Note: the PDK is modified. The flow below ran on ASAP7 with modified .lib files, in which the cells' delays, pin capacitances and power were randomly rescaled. The results are therefore not those of the original ASAP7. The other PDK files (.lef, .gds, wire RC) are unchanged.

## config.mk

```make
export PLATFORM = asap7
export DESIGN_NAME = apb_resp_regs28
export DESIGN_NICKNAME = d
export VERILOG_FILES = /design/src/rtl/apb_resp_pkg28.sv /design/src/rtl/apb_regbank28.sv /design/src/rtl/apb_resp_regs28.sv
export SDC_FILE = /design/constraint.sdc
export NUM_CORES = 1
export LEC_CHECK = 0
export BUFFER_PORTS_ARGS = -buffer_cell BUFx2_ASAP7_75t_R
export CAP_MARGIN = 5
export CORE_MARGIN = 3
export CORE_UTILIZATION = 32
export CORNER = TC
export CTS_BUF_LIST = BUFx4_ASAP7_75t_R BUFx8_ASAP7_75t_R
export DETAILED_ROUTE_END_ITERATION = 8
export PLACE_DENSITY_LB_ADDON = 0.12
export SYNTH_ARGS = -nofsm -noshare
export SYNTH_HDL_FRONTEND = slang
export SYNTH_SLANG_ARGS = --single-unit
export TC_NLDM_LIB_FILES = /design/modified/asap7sc7p5t_AO_RVT_TT_nldm_211120.lib /design/modified/asap7sc7p5t_INVBUF_RVT_TT_nldm_220122.lib /design/modified/asap7sc7p5t_OA_RVT_TT_nldm_211120.lib /design/modified/asap7sc7p5t_SIMPLE_RVT_TT_nldm_211120.lib /design/modified/asap7sc7p5t_SEQ_RVT_TT_nldm_220123.lib
```

## constraint.sdc

```tcl
# times in ps, capacitances in fF
create_clock -name pclock28 -period 355 [get_ports pclock28]
set_clock_uncertainty 20 [all_clocks]
set_input_delay 35.5 -clock pclock28 [delete_from_list [all_inputs] [get_ports pclock28]]
set_output_delay 35.5 -clock pclock28 [all_outputs]
set_load 1 [all_outputs]
```

## src/rtl/apb_resp_pkg28.sv

```systemverilog
// Shared types and constants for the APB responder and its register bank.
package apb_resp_pkg28;

    typedef enum logic [1:0] {
        ST_IDLE   = 2'd0,
        ST_ACCESS = 2'd1,
        ST_DONE   = 2'd2
    } state_t;

    localparam int WAIT_W = 3;
    typedef logic [WAIT_W-1:0] wait_t;

    localparam logic [3:0]  REG_ID           = 4'd0;
    localparam logic [3:0]  REG_CTRL         = 4'd1;
    localparam logic [31:0] ID_VALUE_DEFAULT = 32'hA9B0_0028;

endpackage

```

## src/rtl/apb_regbank28.sv

```systemverilog
// Sixteen-word register bank: constant ID word, a 3-bit CTRL wait field and scratch words.
module apb_regbank28
    import apb_resp_pkg28::*;
#(
    parameter logic [31:0] ID_VALUE = ID_VALUE_DEFAULT
) (
    input  logic        clk,
    input  logic        rst_n,
    input  logic        we,
    input  logic [3:0]  waddr,
    input  logic [31:0] wdata,
    input  logic [3:0]  raddr,
    output logic [31:0] rdata,
    output wait_t       wait_cfg
);

    wait_t       ctrl_q;
    logic [31:0] scratch [2:15];

    // ID is never stored, so a stray write there has nothing to land on.
    always_ff @(posedge clk or negedge rst_n) begin
        if (!rst_n) begin
            ctrl_q <= '0;
            for (int i = 2; i < 16; i++) begin
                scratch[i] <= '0;
            end
        end else if (we) begin
            if (waddr == REG_CTRL) begin
                ctrl_q <= wdata[WAIT_W-1:0];
            end else if (waddr != REG_ID) begin
                scratch[waddr] <= wdata;
            end
        end
    end

    always_comb begin
        rdata = '0;
        case (raddr)
            REG_ID:   rdata = ID_VALUE;
            REG_CTRL: rdata = {{(32-WAIT_W){1'b0}}, ctrl_q};
            default:  rdata = scratch[raddr];
        endcase
    end

    assign wait_cfg = ctrl_q;

endmodule

```

## src/rtl/apb_resp_regs28.sv

```systemverilog
// APB responder: setup/access/done sequencing, programmable wait states and error decoding
// in front of apb_regbank28. All response outputs are registered.
module apb_resp_regs28
    import apb_resp_pkg28::*;
#(
    parameter int          PADDR_WIDTH28  = 32,
    parameter int          PWDATA_WIDTH28 = 32,
    parameter int          PRDATA_WIDTH28 = 32,
    parameter int          SLV_INDEX28    = 0,
    parameter logic [31:0] ID_VALUE28     = ID_VALUE_DEFAULT
) (
    input  logic                      pclock28,
    input  logic                      preset28,
    input  logic [PADDR_WIDTH28-1:0]  paddr28,
    input  logic                      prwd28,
    input  logic [PWDATA_WIDTH28-1:0] pwdata28,
    input  logic                      penable28,
    input  logic [15:0]               psel28,
    output logic [PRDATA_WIDTH28-1:0] prdata28,
    output logic                      pready28,
    output logic                      pslverr28
);

    state_t                    state;
    wait_t                     cnt;
    wait_t                     wait_cfg;
    logic [PADDR_WIDTH28-1:0]  addr_q;
    logic                      wr_q;
    logic [PWDATA_WIDTH28-1:0] wdata_q;
    logic [PADDR_WIDTH28-1:0]  cur_addr;
    logic                      sel;
    logic                      setup;
    logic                      cur_wr;
    logic                      cur_err;
    logic                      bank_we;
    logic [31:0]               bank_wdata;
    logic [31:0]               bank_rdata;
    logic [PRDATA_WIDTH28-1:0] rd_resp;
    logic                      unused_psel;

    assign sel         = psel28[SLV_INDEX28];
    assign unused_psel = ^psel28;
    assign setup       = (state != ST_ACCESS) && sel && !penable28;

    // During a setup cycle the response is decided from the live bus, otherwise from the latched transfer.
    assign cur_addr   = setup ? paddr28 : addr_q;
    assign cur_wr     = setup ? prwd28 : wr_q;
    assign cur_err    = (cur_addr[1:0] != 2'b00)
                     || ((cur_addr >> 6) != '0)
                     || (cur_wr && (cur_addr[5:2] == REG_ID));
    assign rd_resp    = (cur_wr || cur_err) ? '0 : PRDATA_WIDTH28'(bank_rdata);
    assign bank_wdata = 32'(wdata_q);
    assign bank_we    = (state == ST_ACCESS) && pready28 && sel && penable28
                     && wr_q && !pslverr28;

    // pready is raised one edge early so it is seen in access cycle W+1; the write
    // commits on the edge that closes that cycle.
    always_ff @(posedge pclock28 or negedge preset28) begin
        if (!preset28) begin
            state     <= ST_IDLE;
            cnt       <= '0;
            addr_q    <= '0;
            wr_q      <= 1'b0;
            wdata_q   <= '0;
            pready28  <= 1'b0;
            pslverr28 <= 1'b0;
            prdata28  <= '0;
        end else begin
            pready28  <= 1'b0;
            pslverr28 <= 1'b0;
            prdata28  <= '0;
            case (state)
                ST_IDLE, ST_DONE: begin
                    if (setup) begin
                        state   <= ST_ACCESS;
                        addr_q  <= paddr28;
                        wr_q    <= prwd28;
                        wdata_q <= pwdata28;
                        cnt     <= wait_cfg;
                        if (wait_cfg == '0) begin
                            pready28  <= 1'b1;
                            pslverr28 <= cur_err;
                            prdata28  <= rd_resp;
                        end
                    end else begin
                        state <= ST_IDLE;
                    end
                end
                ST_ACCESS: begin
                    if (!(sel && penable28)) begin
                        state <= ST_IDLE;
                    end else if (pready28) begin
                        state <= ST_DONE;
                    end else begin
                        cnt <= cnt - wait_t'(1);
                        if (cnt == wait_t'(1)) begin
                            pready28  <= 1'b1;
                            pslverr28 <= cur_err;
                            prdata28  <= rd_resp;
                        end
                    end
                end
                default: state <= ST_IDLE;
            endcase
        end
    end

    apb_regbank28 #(
        .ID_VALUE (ID_VALUE28)
    ) u_regbank (
        .clk      (pclock28),
        .rst_n    (preset28),
        .we       (bank_we),
        .waddr    (cur_addr[5:2]),
        .wdata    (bank_wdata),
        .raddr    (cur_addr[5:2]),
        .rdata    (bank_rdata),
        .wait_cfg (wait_cfg)
    );

endmodule

```

## asap7_excerpts/config.mk

```make
# Some lines of asap7/config.mk
# A value set with ?= is a default, which the design's own settings replace.
export DONT_USE_CELLS          = *x1p*_ASAP7* *xp*_ASAP7*
export DONT_USE_CELLS          += SDF* ICG*
export IO_PLACER_H             ?= M4
export IO_PLACER_V             ?= M5
export MIN_ROUTING_LAYER       ?= M2
export MIN_CLK_ROUTING_LAYER   ?= M4
export MAX_ROUTING_LAYER       ?= M7
```

## asap7_excerpts/tech.lef

```lef
# Some lines of asap7/lef/asap7_tech_1x_201209.lef
LAYER M2
  TYPE ROUTING ;
  DIRECTION HORIZONTAL ;
  WIDTH 0.018 ;
  PITCH 0.045 0.036 ;
END M2
LAYER M3
  TYPE ROUTING ;
  DIRECTION VERTICAL ;
  PITCH 0.036 ;
  WIDTH 0.018 ;
END M3
LAYER M4
  TYPE ROUTING ;
  DIRECTION HORIZONTAL ;
  PITCH 0.048 ;
  WIDTH 0.024 ;
END M4
LAYER M5
  TYPE ROUTING ;
  DIRECTION VERTICAL ;
  PITCH 0.048 ;
  WIDTH 0.024 ;
END M5
LAYER M6
  TYPE ROUTING ;
  DIRECTION HORIZONTAL ;
  PITCH 0.064 ;
  WIDTH 0.032 ;
END M6
LAYER M7
  TYPE ROUTING ;
  DIRECTION VERTICAL ;
  PITCH 0.064 ;
  WIDTH 0.032 ;
  TYPE ROUTING ;
  DIRECTION VERTICAL ;
END M7
# Some lines of asap7/lef/asap7sc7p5t_28_R_1x_220121a.lef
SITE asap7sc7p5t
  CLASS CORE ;
  SIZE 0.054 BY 0.270 ;
END asap7sc7p5t
```

## asap7_excerpts/setRC.tcl

```tcl
# Some lines of asap7/setRC.tcl
# kohm/um and fF/um, for estimates until the routed wires are extracted.
set_layer_rc -layer M2 -resistance 4.62311E-02 -capacitance 1.84542E-01
set_layer_rc -layer M3 -resistance 3.63251E-02 -capacitance 1.53955E-01
set_layer_rc -layer M4 -resistance 2.03083E-02 -capacitance 1.89434E-01
set_layer_rc -layer M5 -resistance 1.93005E-02 -capacitance 1.71593E-01
set_layer_rc -layer M6 -resistance 1.18619E-02 -capacitance 1.76146E-01
set_layer_rc -layer M7 -resistance 1.25311E-02 -capacitance 1.47030E-01
set_wire_rc -signal -resistance 3.23151E-02 -capacitance 1.73323E-01
set_wire_rc -clock -resistance 5.13971E-02 -capacitance 1.44549E-01
```

## asap7_excerpts/modified/cells.lib

```liberty
/* modified .lib: these are not the original PDK's values */
/* Excerpt of the modified library that the flow read. Cells: for some kinds of gate, the type with
   the most instances after synthesis of the first run. Some cells of the worst setup path after
   layout of the first run are included. Delay tables are given for some arcs of that path, cut to
   the rows and columns near its slews and loads. Where several tables fit an arc's edges, the
   slowest sets its delay; tables that set no delay on this path are left out. Further tables are
   examples, with their first few index points only. Units and nominal conditions, the same in each
   file, are given once. Other cells, attributes and tables are omitted. */
/* /design/modified/asap7sc7p5t_AO_RVT_TT_nldm_211120.lib (modified) */
library (asap7sc7p5t_AO_RVT_TT_nldm_211120) {
  delay_model : table_lookup;
  capacitive_load_unit (1,ff);
  leakage_power_unit : "1pW";
  time_unit : "1ps";
  voltage_unit : "1V";
  nom_voltage : 0.7;
  lu_table_template (delay_template_7x7_x1) {
    variable_1 : input_net_transition;
    variable_2 : total_output_net_capacitance;
  }
  power_lut_template (power_template_7x7_x1) {
    variable_1 : input_transition_time;
    variable_2 : total_output_net_capacitance;
  }
  cell (AO211x2_ASAP7_75t_R) {
    area : 0.23328;
    pin (Y) {
      direction : output;
      function : "(A1 * A2) + (B) + (C)";
      timing () {
        related_pin : "A2";
        timing_sense : positive_unate;
        timing_type : combinational;
        cell_fall (delay_template_7x7_x1) {
          index_1 ("5, 10");
          index_2 ("5.76, 11.52");
          values ( \
            "27.1662, 35.4247", \
            "28.236, 36.4986" \
          );
        }
      }
    }
    pin (A1) {
      direction : input;
      capacitance : 1.32984;
    }
    pin (A2) {
      direction : input;
      capacitance : 1.25301;
    }
    pin (B) {
      direction : input;
      capacitance : 1.2056;
    }
    pin (C) {
      direction : input;
      capacitance : 1.26401;
    }
  }
  cell (AOI21x1_ASAP7_75t_R) {
    area : 0.11664;
    leakage_power () {
      value : 165.047;
    }
    pin (Y) {
      direction : output;
      function : "(!A1 * !B) + (!A2 * !B)";
      internal_power () {
        related_pin : "B";
        when : "(!A1 * !A2)";
        rise_power (power_template_7x7_x1) {
          index_1 ("5, 10");
          index_2 ("0.36, 0.72");
          values ( \
            "0.367803, 0.373526", \
            "0.359472, 0.36659" \
          );
        }
      }
    }
    pin (A1) {
      direction : input;
      capacitance : 1.6354;
    }
    pin (A2) {
      direction : input;
      capacitance : 1.41603;
    }
    pin (B) {
      direction : input;
      capacitance : 1.66752;
    }
  }
}
/* /design/modified/asap7sc7p5t_INVBUF_RVT_TT_nldm_220122.lib (modified) */
library (asap7sc7p5t_INVBUF_RVT_TT_nldm_211120) {
  lu_table_template (delay_template_7x7_x1) {
    variable_1 : input_net_transition;
    variable_2 : total_output_net_capacitance;
  }
  cell (BUFx2_ASAP7_75t_R) {
    area : 0.0729;
    leakage_power () {
      value : 122.783;
    }
    pin (Y) {
      direction : output;
      function : "A";
    }
    pin (A) {
      direction : input;
      capacitance : 0.678534;
    }
  }
  cell (BUFx3_ASAP7_75t_R) {
    area : 0.08748;
    pin (Y) {
      direction : output;
      function : "A";
      timing () {
        related_pin : "A";
        timing_sense : positive_unate;
        timing_type : combinational;
        cell_fall (delay_template_7x7_x1) {
          index_1 ("5, 10, 20");
          index_2 ("11.52, 23.04");
          values ( \
            "19.9073, 28.5361", \
            "21.0774, 29.7116", \
            "23.4437, 32.07" \
          );
        }
      }
    }
    pin (A) {
      direction : input;
      capacitance : 0.799579;
    }
  }
  cell (INVx1_ASAP7_75t_R) {
    area : 0.04374;
    leakage_power () {
      value : 33.2532;
    }
    pin (Y) {
      direction : output;
      function : "!A";
    }
    pin (A) {
      direction : input;
      capacitance : 0.700519;
    }
  }
  cell (INVx3_ASAP7_75t_R) {
    area : 0.0729;
    pin (Y) {
      direction : output;
      function : "!A";
      timing () {
        related_pin : "A";
        timing_sense : negative_unate;
        timing_type : combinational;
        cell_fall (delay_template_7x7_x1) {
          index_1 ("10, 20, 40");
          index_2 ("1.44, 2.88, 5.76, 11.52");
          values ( \
            "5.78756, 7.51107, 10.3352, 16.0033", \
            "7.54746, 9.88902, 13.4733, 19.2967", \
            "9.81144, 13.0699, 17.9911, 25.3426" \
          );
        }
      }
    }
    pin (A) {
      direction : input;
      capacitance : 1.99655;
    }
  }
}
/* /design/modified/asap7sc7p5t_OA_RVT_TT_nldm_211120.lib (modified) */
library (asap7sc7p5t_OA_RVT_TT_nldm_211120) {
  lu_table_template (delay_template_7x7_x1) {
    variable_1 : input_net_transition;
    variable_2 : total_output_net_capacitance;
  }
  cell (OA21x2_ASAP7_75t_R) {
    area : 0.10206;
    pin (Y) {
      direction : output;
      function : "(A1 * B) + (A2 * B)";
      timing () {
        related_pin : "B";
        timing_sense : positive_unate;
        timing_type : combinational;
        when : "(A1 * !A2)";
        cell_fall (delay_template_7x7_x1) {
          index_1 ("10, 20, 40");
          index_2 ("1.44, 2.88, 5.76, 11.52");
          values ( \
            "13.8455, 16.0543, 19.8673, 27.0352", \
            "16.5076, 18.7164, 22.5442, 29.6669", \
            "21.0119, 23.3047, 27.2004, 34.329" \
          );
        }
      }
    }
    pin (A1) {
      direction : input;
      capacitance : 0.64898;
    }
    pin (A2) {
      direction : input;
      capacitance : 0.684322;
    }
    pin (B) {
      direction : input;
      capacitance : 0.670005;
    }
  }
  cell (OAI21x1_ASAP7_75t_R) {
    area : 0.11664;
    leakage_power () {
      value : 173.705;
    }
    pin (Y) {
      direction : output;
      function : "(!A1 * !A2) + (!B)";
    }
    pin (A1) {
      direction : input;
      capacitance : 1.30151;
    }
    pin (A2) {
      direction : input;
      capacitance : 1.11442;
    }
    pin (B) {
      direction : input;
      capacitance : 1.46331;
    }
  }
}
/* /design/modified/asap7sc7p5t_SIMPLE_RVT_TT_nldm_211120.lib (modified) */
library (asap7sc7p5t_SIMPLE_RVT_TT_nldm_211120) {
  lu_table_template (delay_template_7x7_x1) {
    variable_1 : input_net_transition;
    variable_2 : total_output_net_capacitance;
  }
  power_lut_template (power_template_7x7_x1) {
    variable_1 : input_transition_time;
    variable_2 : total_output_net_capacitance;
  }
  cell (AND3x1_ASAP7_75t_R) {
    area : 0.08748;
    leakage_power () {
      value : 127.965;
    }
    pin (Y) {
      direction : output;
      function : "(A * B * C)";
      internal_power () {
        related_pin : "C";
        rise_power (power_template_7x7_x1) {
          index_1 ("5, 10, 20");
          index_2 ("0.72, 1.44, 2.88");
          values ( \
            "0.13461, 0.140482, 0.146793", \
            "0.130183, 0.135786, 0.142135", \
            "0.123657, 0.128741, 0.131895" \
          );
        }
      }
    }
    pin (A) {
      direction : input;
      capacitance : 0.57796;
    }
    pin (B) {
      direction : input;
      capacitance : 0.541955;
    }
    pin (C) {
      direction : input;
      capacitance : 0.541244;
    }
  }
  cell (AND3x4_ASAP7_75t_R) {
    area : 0.20412;
    pin (Y) {
      direction : output;
      function : "(A * B * C)";
      timing () {
        related_pin : "C";
        timing_sense : positive_unate;
        timing_type : combinational;
        cell_fall (delay_template_7x7_x1) {
          index_1 ("40, 80");
          index_2 ("2.88, 5.76, 11.52");
          values ( \
            "43.8921, 47.7073, 54.0051", \
            "57.6065, 61.6851, 68.1252" \
          );
        }
      }
    }
    pin (A) {
      direction : input;
      capacitance : 0.975013;
    }
    pin (B) {
      direction : input;
      capacitance : 0.933786;
    }
    pin (C) {
      direction : input;
      capacitance : 0.965095;
    }
  }
  cell (NAND2x1_ASAP7_75t_R) {
    area : 0.08748;
    leakage_power () {
      value : 76.6378;
    }
    pin (Y) {
      direction : output;
      function : "(!A) + (!B)";
      timing () {
        related_pin : "A";
        timing_sense : negative_unate;
        timing_type : combinational;
        cell_rise (delay_template_7x7_x1) {
          index_1 ("5, 10, 20");
          index_2 ("0.72, 1.44, 2.88");
          values ( \
            "10.4809, 13.4747, 19.314", \
            "12.2134, 15.3055, 21.1254", \
            "15.9082, 18.942, 24.834" \
          );
        }
      }
    }
    pin (A) {
      direction : input;
      capacitance : 1.33675;
    }
    pin (B) {
      direction : input;
      capacitance : 1.33695;
    }
  }
  cell (NOR2x1_ASAP7_75t_R) {
    area : 0.08748;
    leakage_power () {
      value : 59.0852;
    }
    pin (Y) {
      direction : output;
      function : "(!A * !B)";
      timing () {
        related_pin : "A";
        timing_sense : negative_unate;
        timing_type : combinational;
        cell_rise (delay_template_7x7_x1) {
          index_1 ("5, 10, 20");
          index_2 ("0.72, 1.44, 2.88");
          values ( \
            "6.45732, 8.40936, 12.2549", \
            "7.50346, 9.4709, 13.3364", \
            "9.16443, 11.3537, 15.24" \
          );
        }
      }
    }
    pin (A) {
      direction : input;
      capacitance : 1.27173;
    }
    pin (B) {
      direction : input;
      capacitance : 1.29182;
    }
  }
  cell (OR3x1_ASAP7_75t_R) {
    area : 0.08748;
    leakage_power () {
      value : 75.0777;
    }
    pin (Y) {
      direction : output;
      function : "(A) + (B) + (C)";
      timing () {
        related_pin : "B";
        timing_sense : positive_unate;
        timing_type : combinational;
        cell_fall (delay_template_7x7_x1) {
          index_1 ("5, 10, 20");
          index_2 ("1.44, 2.88, 5.76");
          values ( \
            "25.1337, 29.9271, 38.2659", \
            "26.0465, 30.8561, 39.1934", \
            "27.9881, 32.795, 41.1335" \
          );
        }
      }
    }
    pin (A) {
      direction : input;
      capacitance : 0.733471;
    }
    pin (B) {
      direction : input;
      capacitance : 0.685797;
    }
    pin (C) {
      direction : input;
      capacitance : 0.686152;
    }
  }
  cell (TIEHIx1_ASAP7_75t_R) {
    area : 0.04374;
    leakage_power () {
      value : 0.99959;
    }
    pin (H) {
      direction : output;
      function : "1";
    }
  }
}
/* /design/modified/asap7sc7p5t_SEQ_RVT_TT_nldm_220123.lib (modified) */
library (asap7sc7p5t_SEQ_RVT_TT_nldm_220123) {
  lu_table_template (delay_template_7x7) {
    variable_1 : input_net_transition;
    variable_2 : total_output_net_capacitance;
  }
  power_lut_template (passive_power_template_7x1) {
    variable_1 : input_transition_time;
  }
  cell (DFFASRHQNx1_ASAP7_75t_R) {
    area : 0.37908;
    leakage_power () {
      value : 242.386;
    }
    pin (QN) {
      direction : output;
      function : "IQN";
      timing () {
        related_pin : "CLK";
        timing_sense : non_unate;
        timing_type : rising_edge;
        cell_rise (delay_template_7x7) {
          index_1 ("5, 10, 20, 40");
          index_2 ("2.88, 5.76, 11.52");
          values ( \
            "62.4015, 75.9444, 99.2515", \
            "64.0612, 77.6049, 100.912", \
            "67.2901, 80.8291, 104.156", \
            "72.6413, 86.1841, 109.488" \
          );
        }
      }
    }
    pin (CLK) {
      direction : input;
      capacitance : 0.527705;
      internal_power () {
        when : "(!D * !RESETN * !SETN * !QN)";
        rise_power (passive_power_template_7x1) {
          index_1 ("5, 10");
          values ( \
            "0.288375, 0.285237" \
          );
        }
      }
    }
    pin (D) {
      direction : input;
      capacitance : 0.640314;
    }
    pin (RESETN) {
      direction : input;
      capacitance : 0.843361;
    }
    pin (SETN) {
      direction : input;
      capacitance : 1.23057;
    }
    ff (IQN,IQNN) {
      clear : "!SETN";
      clocked_on : "CLK";
      next_state : "!D";
      preset : "!RESETN";
    }
  }
}
```

(results with the modified .lib)
Word level (Yosys, flattened, before mapping)
Index checks and enable logic that the tools add are counted.
{"block": "totals", "reg_bits": 555, "input_bits": 84, "output_inout_bits": 34, "wordCells": 100}
{"block": "classes", "add_sub_neg": 1, "magnitude_cmp": 2, "n_eq_ne": 9, "muxes": 36, "bitwise": 2, "reduce_logical": 27}
{"op": "448-bit bitwise mux", "n": 1}
{"op": "32-bit 2-to-1 mux", "n": 10}
{"op": "32-bit binary-select mux with 4-bit select", "n": 1}
{"op": "32-bit demux with 4-bit select", "n": 1}
{"op": "32-bit case mux with 2 select lines", "n": 2}
{"op": "32-bit nonzero test", "n": 1}
{"op": "1-bit 2-to-1 mux", "n": 12}
{"op": "1-bit logical AND", "n": 10}
{"op": "3-bit 2-to-1 mux", "n": 3}
{"op": "3-bit case mux with 2 select lines", "n": 1}
{"op": "5-bit greater-or-equal comparator, second input constant", "n": 1}
{"op": "5-bit by 1-bit < comparator with 1-bit output, second input constant", "n": 1}
{"op": "4-bit inverter with 5-bit output", "n": 1}
{"op": "4-bit by 1-bit equality test with 1-bit output, second input constant", "n": 1}
{"op": "4-bit zero test", "n": 1}
{"op": "2-bit 2-to-1 mux", "n": 2}
{"op": "2-bit by 1-bit != test with 1-bit output, second input constant", "n": 2}
{"op": "2-bit != test, second input constant", "n": 2}
{"op": "1-bit case mux with 2 select lines", "n": 2}
{"op": "2-bit case mux with 2 select lines", "n": 1}
{"op": "2-bit AND reduction", "n": 2}
{"op": "4-bit AND reduction", "n": 1}
{"op": "2-bit nonzero test", "n": 2}
{"op": "4-bit nonzero test", "n": 1}
{"op": "12 further kinds", "n": 15}

Longest topological paths before layout
Gate-level depths: netlist of the first run.
{"block": "logic_depth", "ltp_word": 14, "ltp_mapped": 11, "depth_no_buf": 8}

Modules after synthesis
From an unflattened synthesis of the first run, not the netlist that was laid out.
{"block": "unflattened", "hier_cells": 2758, "area_unflattened_um2": 412.920}
{"mod": "apb_regbank28", "n_inst": 1, "cells_per_inst": 2324, "area_each_um2": 345.386, "seq_area_each_um2": 170.965}
{"mod": "apb_resp_regs28", "n_inst": 1, "cells_per_inst": 434, "area_each_um2": 67.535, "seq_area_each_um2": 39.424}

Least setup slack after synthesis of the first run
OpenSTA, ideal clock, no wires.
{"block": "synth_timing", "path_kind": "register -> register", "start": "reg state[0]", "end": "reg prdata28[10]", "setup_time_ps": 17.7, "t_arrival_ps": 348.4, "required_ps": 317.3, "path_slack_ps": -31.1, "stages_incl_launch_ff": 12, "n_path_buf": 3, "period_less_slack_ps": 386.1, "cell_sequence": "DFFASRHQNx1 > INVx3 > AO211x2 > BUFx3 > AND5x1 > AOI21x1 > OR3x1 > OR3x1 > BUFx3 > AOI21x1 > BUFx3 > OA21x2"}
{"block": "synth_between", "elab_chain_cells": 14, "elab_cells_between_ends": 29, "cone_classes": "4 x eq/ne; 13 x mux; 1 x bitwise; 11 x reduce/logical"}
{"element": "start: declaration", "line_no": "apb_resp_regs28.sv:24", "rtl": "state_t state;"}
{"element": "start signal: assignment", "line_no": "apb_resp_regs28.sv:60", "rtl": "state <= ST_IDLE;"}
{"element": "start signal: assignment", "line_no": "apb_resp_regs28.sv:75", "rtl": "state <= ST_ACCESS;"}
{"element": "start signal: assignment", "line_no": "apb_resp_regs28.sv:86", "rtl": "state <= ST_IDLE;"}
{"element": "2-bit by 1-bit != test with 1-bit output", "line_no": "apb_resp_regs28.sv:43", "rtl": "assign setup = (state != ST_ACCESS) && sel && !penable28;"}
{"element": "1-bit logical AND (2 in series)", "line_no": "apb_resp_regs28.sv:43"}
{"element": "32-bit 2-to-1 mux"}
{"element": "4-bit inverter with 5-bit output (not written as such)", "line_no": "apb_regbank28.sv:41", "rtl": "default: rdata = scratch[raddr];"}
{"element": "32-bit binary-select mux with 4-bit select", "line_no": "apb_regbank28.sv:41"}
{"element": "32-bit 2-to-1 mux (not written as such) (2 in series)", "line_no": "apb_regbank28.sv:41"}
{"element": "32-bit case mux with 2 select lines", "line_no": "apb_regbank28.sv:38", "rtl": "case (raddr)"}
{"element": "32-bit 2-to-1 mux", "line_no": "apb_resp_regs28.sv:51", "rtl": "assign rd_resp = (cur_wr || cur_err) ? '0 : PRDATA_WIDTH28'(bank_rdata);"}
{"element": "32-bit 2-to-1 mux", "line_no": "apb_resp_regs28.sv:96", "rtl": "if (cnt == wait_t'(1)) begin"}
{"element": "32-bit 2-to-1 mux", "line_no": "apb_resp_regs28.sv:92", "rtl": "end else if (pready28) begin"}
{"element": "32-bit 2-to-1 mux", "line_no": "apb_resp_regs28.sv:90", "rtl": "if (!(sel && penable28)) begin"}
{"element": "32-bit case mux with 2 select lines (*)", "line_no": "apb_resp_regs28.sv:72", "rtl": "case (state)"}
{"element": "end signal: assignment", "line_no": "apb_resp_regs28.sv:83", "rtl": "prdata28 <= rd_resp;"}
{"element": "end signal: assignment", "line_no": "apb_resp_regs28.sv:99", "rtl": "prdata28 <= rd_resp;"}
{"element": "end: declaration", "line_no": "apb_resp_regs28.sv:19", "rtl": "output logic [PRDATA_WIDTH28-1:0] prdata28,"}
Mark *: on every way between the ends. The rest lies on a longest branch, timed or not. The select of a mux whose other input is x is not followed.
A chain may end at the register's enable or synchronous reset.

Worst setup path after layout of the first run
{"block": "layout_timing", "start": "reg state[0]", "end": "reg u_regbank.scratch[369] in the netlist's numbering"}
{"block": "layout_between", "elab_chain_cells": 10, "elab_cells_between_ends": 21, "cone_classes": "2 x order compare; 3 x eq/ne; 4 x mux; 2 x bitwise; 10 x reduce/logical"}
{"element": "2-bit by 1-bit != test with 1-bit output", "line_no": "apb_resp_regs28.sv:43"}
{"element": "1-bit logical AND (2 in series)", "line_no": "apb_resp_regs28.sv:43"}
{"element": "32-bit 2-to-1 mux"}
{"element": "4-bit inverter with 5-bit output (not written as such)", "line_no": "apb_regbank28.sv:31", "rtl": "scratch[waddr] <= wdata;"}
{"element": "5-bit greater-or-equal comparator (not written as such) or 5-bit by 1-bit < comparator with 1-bit output (tied branches)", "line_no": "apb_regbank28.sv:31"}
{"element": "1-bit logical AND (not written as such)", "line_no": "apb_regbank28.sv:31"}
{"element": "32-bit 2-to-1 mux (not written as such)", "line_no": "apb_regbank28.sv:31"}
{"element": "32-bit demux with 4-bit select", "line_no": "apb_regbank28.sv:31"}
{"element": "448-bit bitwise mux", "line_no": "apb_regbank28.sv:31"}
{"element": "end signal: indexed assignment", "line_no": "apb_regbank28.sv:31"}
{"element": "end: declaration", "line_no": "apb_regbank28.sv:18", "rtl": "logic [31:0] scratch [2:15];"}
Several ways; a longest one is shown, not always the timed one.

The excerpt's cells in the synthesized netlist of the first run
{"lib_cell": "DFFASRHQNx1", "n": 555, "area_um2": 210.389}
{"lib_cell": "AOI21x1", "n": 444, "area_um2": 51.788}
{"lib_cell": "AND3x1", "n": 444, "area_um2": 38.841}
{"lib_cell": "BUFx2", "n": 219, "area_um2": 15.965}
{"lib_cell": "OAI21x1", "n": 77, "area_um2": 8.981}
{"lib_cell": "NAND2x1", "n": 66, "area_um2": 5.774}
{"lib_cell": "NOR2x1", "n": 61, "area_um2": 5.336}
{"lib_cell": "INVx1", "n": 51, "area_um2": 2.231}
{"lib_cell": "OA21x2", "n": 50, "area_um2": 5.103}
{"lib_cell": "BUFx3", "n": 40, "area_um2": 3.499}
{"lib_cell": "OR3x1", "n": 14, "area_um2": 1.225}
{"lib_cell": "AO211x2", "n": 2, "area_um2": 0.467}
{"lib_cell": "INVx3", "n": 1, "area_um2": 0.073}
{"lib_cell": "TIEHIx1", "n": 1, "area_um2": 0.044}
{"lib_cell": "other types (21)", "n": 621, "area_um2": 69.926}
{"lib_cell": "total", "n": 2646, "area_um2": 419.642}

Worst setup path after layout of the first run, arc by arc
With extracted wires. A load is pins plus wire; the timer also models wire resistance, so a delay can differ from the table's value at that load.
{"block": "layout_path_start", "path_kind": "register -> register", "launch_clk_at_ps": 66.3}
{"lib_cell": "DFFASRHQNx1", "arc": "CLK->QN", "edge_in_out": "rise->rise", "input_wire_delay_ps": 0.0, "in_slew_ps": 10.9, "fanout": 2, "load_fF": 3.00, "arc_delay_ps": 64.8}
{"lib_cell": "INVx3", "arc": "A->Y", "edge_in_out": "rise->fall", "input_wire_delay_ps": 0.4, "in_slew_ps": 39.2, "fanout": 3, "load_fF": 3.40, "arc_delay_ps": 13.7}
{"lib_cell": "BUFx6f", "arc": "A->Y", "edge_in_out": "fall->fall", "input_wire_delay_ps": 0.2, "in_slew_ps": 15.5, "fanout": 2, "load_fF": 2.38, "arc_delay_ps": 13.0}
{"lib_cell": "AO211x2", "arc": "A2->Y", "edge_in_out": "fall->fall", "input_wire_delay_ps": 0.3, "in_slew_ps": 5.2, "fanout": 7, "load_fF": 7.32, "arc_delay_ps": 28.8}
{"lib_cell": "BUFx6f", "arc": "A->Y", "edge_in_out": "fall->fall", "input_wire_delay_ps": 1.2, "in_slew_ps": 26.7, "fanout": 5, "load_fF": 6.68, "arc_delay_ps": 17.5}
{"lib_cell": "BUFx6f", "arc": "A->Y", "edge_in_out": "fall->fall", "input_wire_delay_ps": 0.8, "in_slew_ps": 9.4, "fanout": 5, "load_fF": 4.20, "arc_delay_ps": 12.4}
{"lib_cell": "OR3x1", "arc": "B->Y", "edge_in_out": "fall->fall", "input_wire_delay_ps": 0.5, "in_slew_ps": 6.9, "fanout": 2, "load_fF": 1.80, "arc_delay_ps": 26.6}
{"lib_cell": "OA21x2", "arc": "B->Y", "edge_in_out": "fall->fall", "input_wire_delay_ps": 0.1, "in_slew_ps": 15.9, "fanout": 3, "load_fF": 3.71, "arc_delay_ps": 18.3}
{"lib_cell": "AND4x2", "arc": "D->Y", "edge_in_out": "fall->fall", "input_wire_delay_ps": 1.1, "in_slew_ps": 15.4, "fanout": 2, "load_fF": 2.99, "arc_delay_ps": 27.5}
{"lib_cell": "BUFx6f", "arc": "A->Y", "edge_in_out": "fall->fall", "input_wire_delay_ps": 0.5, "in_slew_ps": 16.1, "fanout": 7, "load_fF": 12.78, "arc_delay_ps": 17.1}
{"lib_cell": "BUFx3", "arc": "A->Y", "edge_in_out": "fall->fall", "input_wire_delay_ps": 2.1, "in_slew_ps": 15.7, "fanout": 14, "load_fF": 20.55, "arc_delay_ps": 19.9}
{"lib_cell": "AND3x4", "arc": "C->Y", "edge_in_out": "fall->fall", "input_wire_delay_ps": 18.3, "in_slew_ps": 65.9, "fanout": 1, "load_fF": 1.77, "arc_delay_ps": 51.2}
{"lib_cell": "AOI21x1", "arc": "B->Y", "edge_in_out": "fall->rise", "input_wire_delay_ps": 0.1, "in_slew_ps": 16.8, "fanout": 1, "load_fF": 0.82, "arc_delay_ps": 11.7}
{"block": "layout_path_end", "t_arrival_ps": 414.5, "required_ps": 380.6, "path_slack_ps": -33.9}

(results with the modified .lib)
==> qor.yml, run 1 <==
yosys:
  synthTopCellsByArea: "DFFASRHQNx1, AOI21x1, AND3x1, AO21x1, BUFx2"
  ys_warn_count: 1
  synth_area_um2: 419.6
  ys_types: 35
  synth_seq_cells: 555
  yosys.area.top_type: "DFFASRHQNx1"
  yosysTopAreaCellShare: 0.5014
  seq_area_frac_synth: 0.5014
  syn_avg_cell_area_um2: 0.1586
  synthesis.instances: 2646
timing:
  final_max_slew_viol_count: 0
  worst_pin_slew_ps: 292.9
  relSlewSlack: 0.08460
  holdWs_ps: 5.658
  final.setup.worst_slack_ps: -33.89
  fmax_mhz: 2571
  layout_min_cycle_time_ps: 388.9
  setup_tns_ps: -7968
  hold_viol_final: 0
  rsz0062_at_grt: "yes"
  period_share: 1.095
  finalSetupViolCount: 477
power:
  p_leak_nw: 587.0
  ir_worst_vdd_v: 0.002968
  fin_total_pwr_mw: 5.194
  powerDensity_nw_per_um2: 9116
cts:
  cts_tree: "built"
  clk_pin_slew_ps: 11
  htree_levels: 3
  cts.sinks: 555
  cts-root-buf: "BUFx8"
  clock_latency_ps: 67
  cts_buffers: 66
  cts.path.max_buffers: 3
grt:
  grt_pass1_wl_um: 19180
  grtUsageTotal: 0.08663
  grt_overflow: 0
  grt_max_degree: 110
  first_global_vias: 29260
worst_setup_path:
  critPathRequiredTime_ps: 381
  critPathSlowestCell: "DFFASRHQNx1"
  crit_chain: "INVx3 > BUFx6f > AO211x2 > BUFx6f > BUFx6f > OR3x1 > OA21x2 > AND4x2 > BUFx6f > BUFx3 > AND3x4 > AOI21x1"
  critical_path.max_fanout: 14
  critPathArrivalTime_ps: 415
  cp-end-kind: "flip-flop"
  reg2reg_slack_ps: -34
  crit_buf_inv: 6
  rr_worst_depth: 12
  r2r-end: "u_regbank.scratch[369]"
  cp_top_family: "simple AND/OR/NAND/NOR gates"
  crit_top_cell: "BUFx6f"
  crit_type: "flip-flop to flip-flop"
  start_kind: "flip-flop"
  worstReg2RegStart: "state[0]"
  cp_slowest_stage_delay_ps: 65
min_path:
  hp-class: "input pin to async pin"
die:
  die_h_um: 42.21
  core_um2: 1299
  rows: 133
  dieArea_um2: 1782
  ios: 118
  die_w_um: 42.21
  initial_core_util: 0.3230
outcome:
  violations: "setup timing"
  outcome: "finished with violations"
finish:
  area_delta_synth_final_pct: 35.77
  final_layout_size_suffix_gt1_frac: 0.3585
  final_cell_mix: "DFFASRHQNx1, TIEHIx1, AOI21x1, BUFx2, AND3x4"
  nets: 3854
  num_antenna_cells: 0
  final_cells: 4149
  final_util: 0.4385
  fin_area_um2: 569.7
route:
  via_per_inst: 7.900
  wl_per_cell_um: 3.221
  vias: 32780
  drt-initial-drc-count: 604
  dr.pass1.iters: 4
  drc_errors: 0
  routed_wl_um: 13360
  m2Wirelength_um: 5251
  ant_nets: 0
  m4_length_um: 1167
  route.m3.wl_um: 6699
placement:
  hpwl_um: 8069
  routabilityCongestion: 0.5570
  portBuffers: 102
  place_area_um2: 472.6
  dp.cells: 3641
  post-place-ws_ps: -31.41
job:
  maxCapViolations: 0
-- registers in the layout (all words and copies together) (netlist names) --
signal,flops
addr_q,32
bank_wdata,32
cnt,3
prdata28,32
pready28,1
pslverr28,1
state,2
u_regbank.scratch,448
u_regbank.wait_cfg,3
wr_q,1
-- cells in the mapped netlist, drive strengths merged --
| library cell | instances |
|---|---|
| AO211 | 2 |
| OA22 | 10 |
| OA21 | 50 |
| NAND3 | 1 |
| AO22 | 46 |
| OR5 | 4 |
| NAND2 | 76 |
| OA222 | 1 |
| AND3 | 444 |
| OR2 | 4 |
| OA211 | 2 |
| AND4 | 10 |
| AO221 | 1 |
| AO32 | 7 |
| OR4 | 10 |
| NOR2 | 61 |
| TIEHI | 1 |
| AND2 | 139 |
| OAI22 | 41 |
| AOI22 | 2 |
| AND5 | 2 |
| INV | 52 |
| OAI21 | 77 |
| OR3 | 14 |
| BUF | 279 |
| AOI21 | 444 |
| AO21 | 223 |
| AOI211 | 88 |
| DFFASRHQN | 555 |
-- cells by family after synthesis --
group,after synthesis,share of synthesized area
compound gates,994,0.2773
buf+inv,331,0.05882
flops,555,0.5014
other cells,1,0.0001042
simple gates,765,0.1624
-- worst max-delay path by stage --
stage	slack, ps	to	cells after the start	startpoint
floorplan	-21	prdata28[10]	11	state[0]
global placement	-33	prdata28[14]	10	state[0]
detailed placement	-31	u_regbank.scratch[126]	10	state[0]
CTS	-25	prdata28[17]	12	state[0]
global route	-41	u_regbank.scratch[267]	12	state[0]
finish	-34	u_regbank.scratch[369]	12	state[0]
-- worst min-delay path, cell delays in order --
cell and delay (ps):
BUFx2 9, BUFx2 10, BUFx2 11, BUFx8 13, BUFx2 42
-- timing repair --
action	4_1_cts	5_1_grt
endpoints found under the setup margin	480	481
pin swaps	59	78
hold buffers	283	0
gates resized for setup	471	166
hold endpoints to repair	553	0
gates cloned	41	8
setup buffers	54	20
-- final cells by class --
class / instances / area, µm²
tap: 333 / 9.710
timing repair buffer: 781 / 87.29
inverter: 52 / 2.304
tie: 555 / 24.28
multi-input combinational: 1759 / 218.5
clock buffer: 105 / 16.69
fill: 6159 / 729.5
clock inverter: 9 / 0.5832
sequential: 555 / 210.4
-- where the power goes --
group / internal, mW / switching (mW) / leakage (nW)
clock network: 1.03 / 0.775 / 20.5
logic: 0.649 / 0.823 / 474
registers: 1.74 / 0.176 / 92.9
-- metal layers --
layer,GRT usage,vias to the layer above
M3,0.1800,1828
M4,0.02272,181
M5,0.01385,2
M2,0.2033,19700
M1,-,11060
M6,0,0
M7,0,-
No activity file was read; power rests on OpenSTA's default activity.
==> inputs of run 2 (changes only) <==
Settings changed: REMOVE_ABC_BUFFERS set to 1.
Clock period 355 ps to 380 ps, I/O delays scaled along.
(results with the modified .lib)
==> qor.yml, run 2 (same netlist as run 1, synthesis figures left out) <==
die:
  die_h_um: 42.21
  rows: 133
  ios: 118
  dieArea_um2: 1782
  die_w_um: 42.21
  core_um2: 1299
  initial_core_util: 0.3230
placement:
  place_area_um2: 463.1
  hpwl_um: 7850
  dp.cells: 3560
  portBuffers: 102
  routabilityCongestion: 0.5606
grt:
  grtUsageTotal: 0.08110
  first_global_vias: 28440
  grt_pass1_wl_um: 18070
  grt_overflow: 0
  grt_max_degree: 89
job:
  maxCapViolations: 0
route:
  drt-initial-drc-count: 519
  vias: 31380
  wl_per_cell_um: 3.123
  via_per_inst: 7.915
  m2Wirelength_um: 4880
  drc_errors: 0
  ant_nets: 0
  route.m3.wl_um: 6142
  m4_length_um: 1124
  dr.pass1.iters: 4
  routed_wl_um: 12380
  top_layer: "M6"
outcome:
  outcome: "finished with violations"
  violations: "setup timing"
min_path:
  hp-class: "input pin to flip-flop"
  min_from: "pwdata28[24]"
timing:
  worst_pin_slew_ps: 249.0
  finalSetupViolCount: 10
  rsz0062_at_grt: "yes"
  relSlewSlack: 0.2218
  final_max_slew_viol_count: 0
  fmax_mhz: 2594
  hold_viol_final: 0
  holdWs_ps: 9.941
  period_share: 1.015
  layout_min_cycle_time_ps: 385.6
  final.setup.worst_slack_ps: -5.556
power:
  switchingPower_mw: 1.586
  combPwrFrac: 0.264
  fin_total_pwr_mw: 4.706
  clkPwrFrac: 0.358
  ir_worst_vdd_v: 0.003191
  sw_frac_of_total: 0.3370
  power.internal_mw: 3.119
  p_leak_nw: 452.3
  p_seq_frac: 0.378
  powerDensity_nw_per_um2: 9227
worst_setup_path:
  critPathArrivalTime_ps: 411
  critPathRequiredTime_ps: 406
  cp-end-kind: "flip-flop"
  crit_type: "flip-flop to flip-flop"
  start_kind: "flip-flop"
  cp-startpoint: "state[0]"
  worstReg2RegStart: "state[0]"
  critical_path.max_fanout: 71
finish:
  final_util: 0.3925
  nets: 3669
  fin_area_um2: 510.0
  area_delta_synth_final_pct: 21.53
  final_cell_mix: "DFFASRHQNx1, TIEHIx1, AOI21x1, AND3x1, BUFx2"
  final_cells: 3965
  top_register: "u_regbank.scratch"
  final_layout_size_suffix_gt1_frac: 0.2726
  largest_reg_flops: 448
  num_antenna_cells: 0
cts:
  cts.path.max_buffers: 3
  htree_levels: 3
  cts_buffers: 66
  clock_latency_ps: 68
  clk_pin_slew_ps: 12
  cts-root-buf: "BUFx8"
  cts_tree: "built"
  cts.sinks: 555
-- run 2: changes by cell type in the layout (fill, tap and decap cells not counted), moves of 36 or more --
cell     previous run  this run
BUFx12f            72         5
BUFx6f            157       102
AND3x1            214       394
BUFx3             144       108
AND2x4            102         8
AND3x4            230        49
AND2x2             37       131
-- run 2: layout make-up --
class / count / area, µm²
timing repair buffer: 596 / 54.88
multi-input combinational: 1759 / 191.1
tap: 333 / 9.710
clock buffer: 106 / 16.80
sequential: 555 / 210.4
clock inverter: 9 / 0.5832
inverter: 52 / 2.304
tie: 555 / 24.28
fill: 6117 / 789.2
-- run 2: path summary, 6_finish.rpt --
path / endpoint / slack [ps] / cells after the start
worst max-delay path: prdata28[14] / -6 / 9
worst min-delay path: bank_wdata[24] / 10 / 6
worst max register to register: prdata28[14] / -6 / 9
worst min register to register: u_regbank.scratch[104] / 35 / 1
max in group asynchronous: u_regbank.scratch[361] / 214 / 6
min in group asynchronous: u_regbank.scratch[425] / 11 / 5
-- run 2: power groups by stage --
stage	registers (mW)	clock network (mW)	logic [mW]
5_1_grt	1.79	1.77	1.29
6_report	1.78	1.68	1.24
4_1_cts	1.78	1.71	1.23
2_1_floorplan	1.78	0	0.948
3_5_place_dp	1.81	0	1.15
3_3_place_gp	1.80	0	1.14
-- run 2: critical path, stage by stage, from the launching register on --
cell,delay [ps]
DFFASRHQNx1,67
BUFx3,21
OA211x2,32
OR2x6,27
BUFx6f,19
AND3x1,49
AOI211x1,16
AO21x1,16
AO22x1,20
OA21x2,20
-- run 2: layer usage --
metal	track usage	vias up
M7	0	-
M2	0.1928	18790
M1	-	10700
M3	0.1658	1717
M4	0.02251	182
M6	0	0
M5	0.01249	2
-- run 2: repair_timing --
action | CTS | global route
setup endpoints to repair | 163 | 250
cloned | 0 | 0
gates resized for setup | 7 | 80
pin swaps | 0 | 16
setup buffers | 1 | 23
hold endpoints to repair | 486 | 0
hold buffers | 266 | 0
-- run 2: per-stage QoR --
step	setup TNS [ps]	worst slack (ps)
3_5_place_dp	-95.01	-4.517
6_report	-23.90	-5.556
3_3_place_gp	-29.16	-3.488
4_1_cts	-6.041	-1.358
5_1_grt	-204.4	-12.72
2_1_floorplan	-871844	-2480
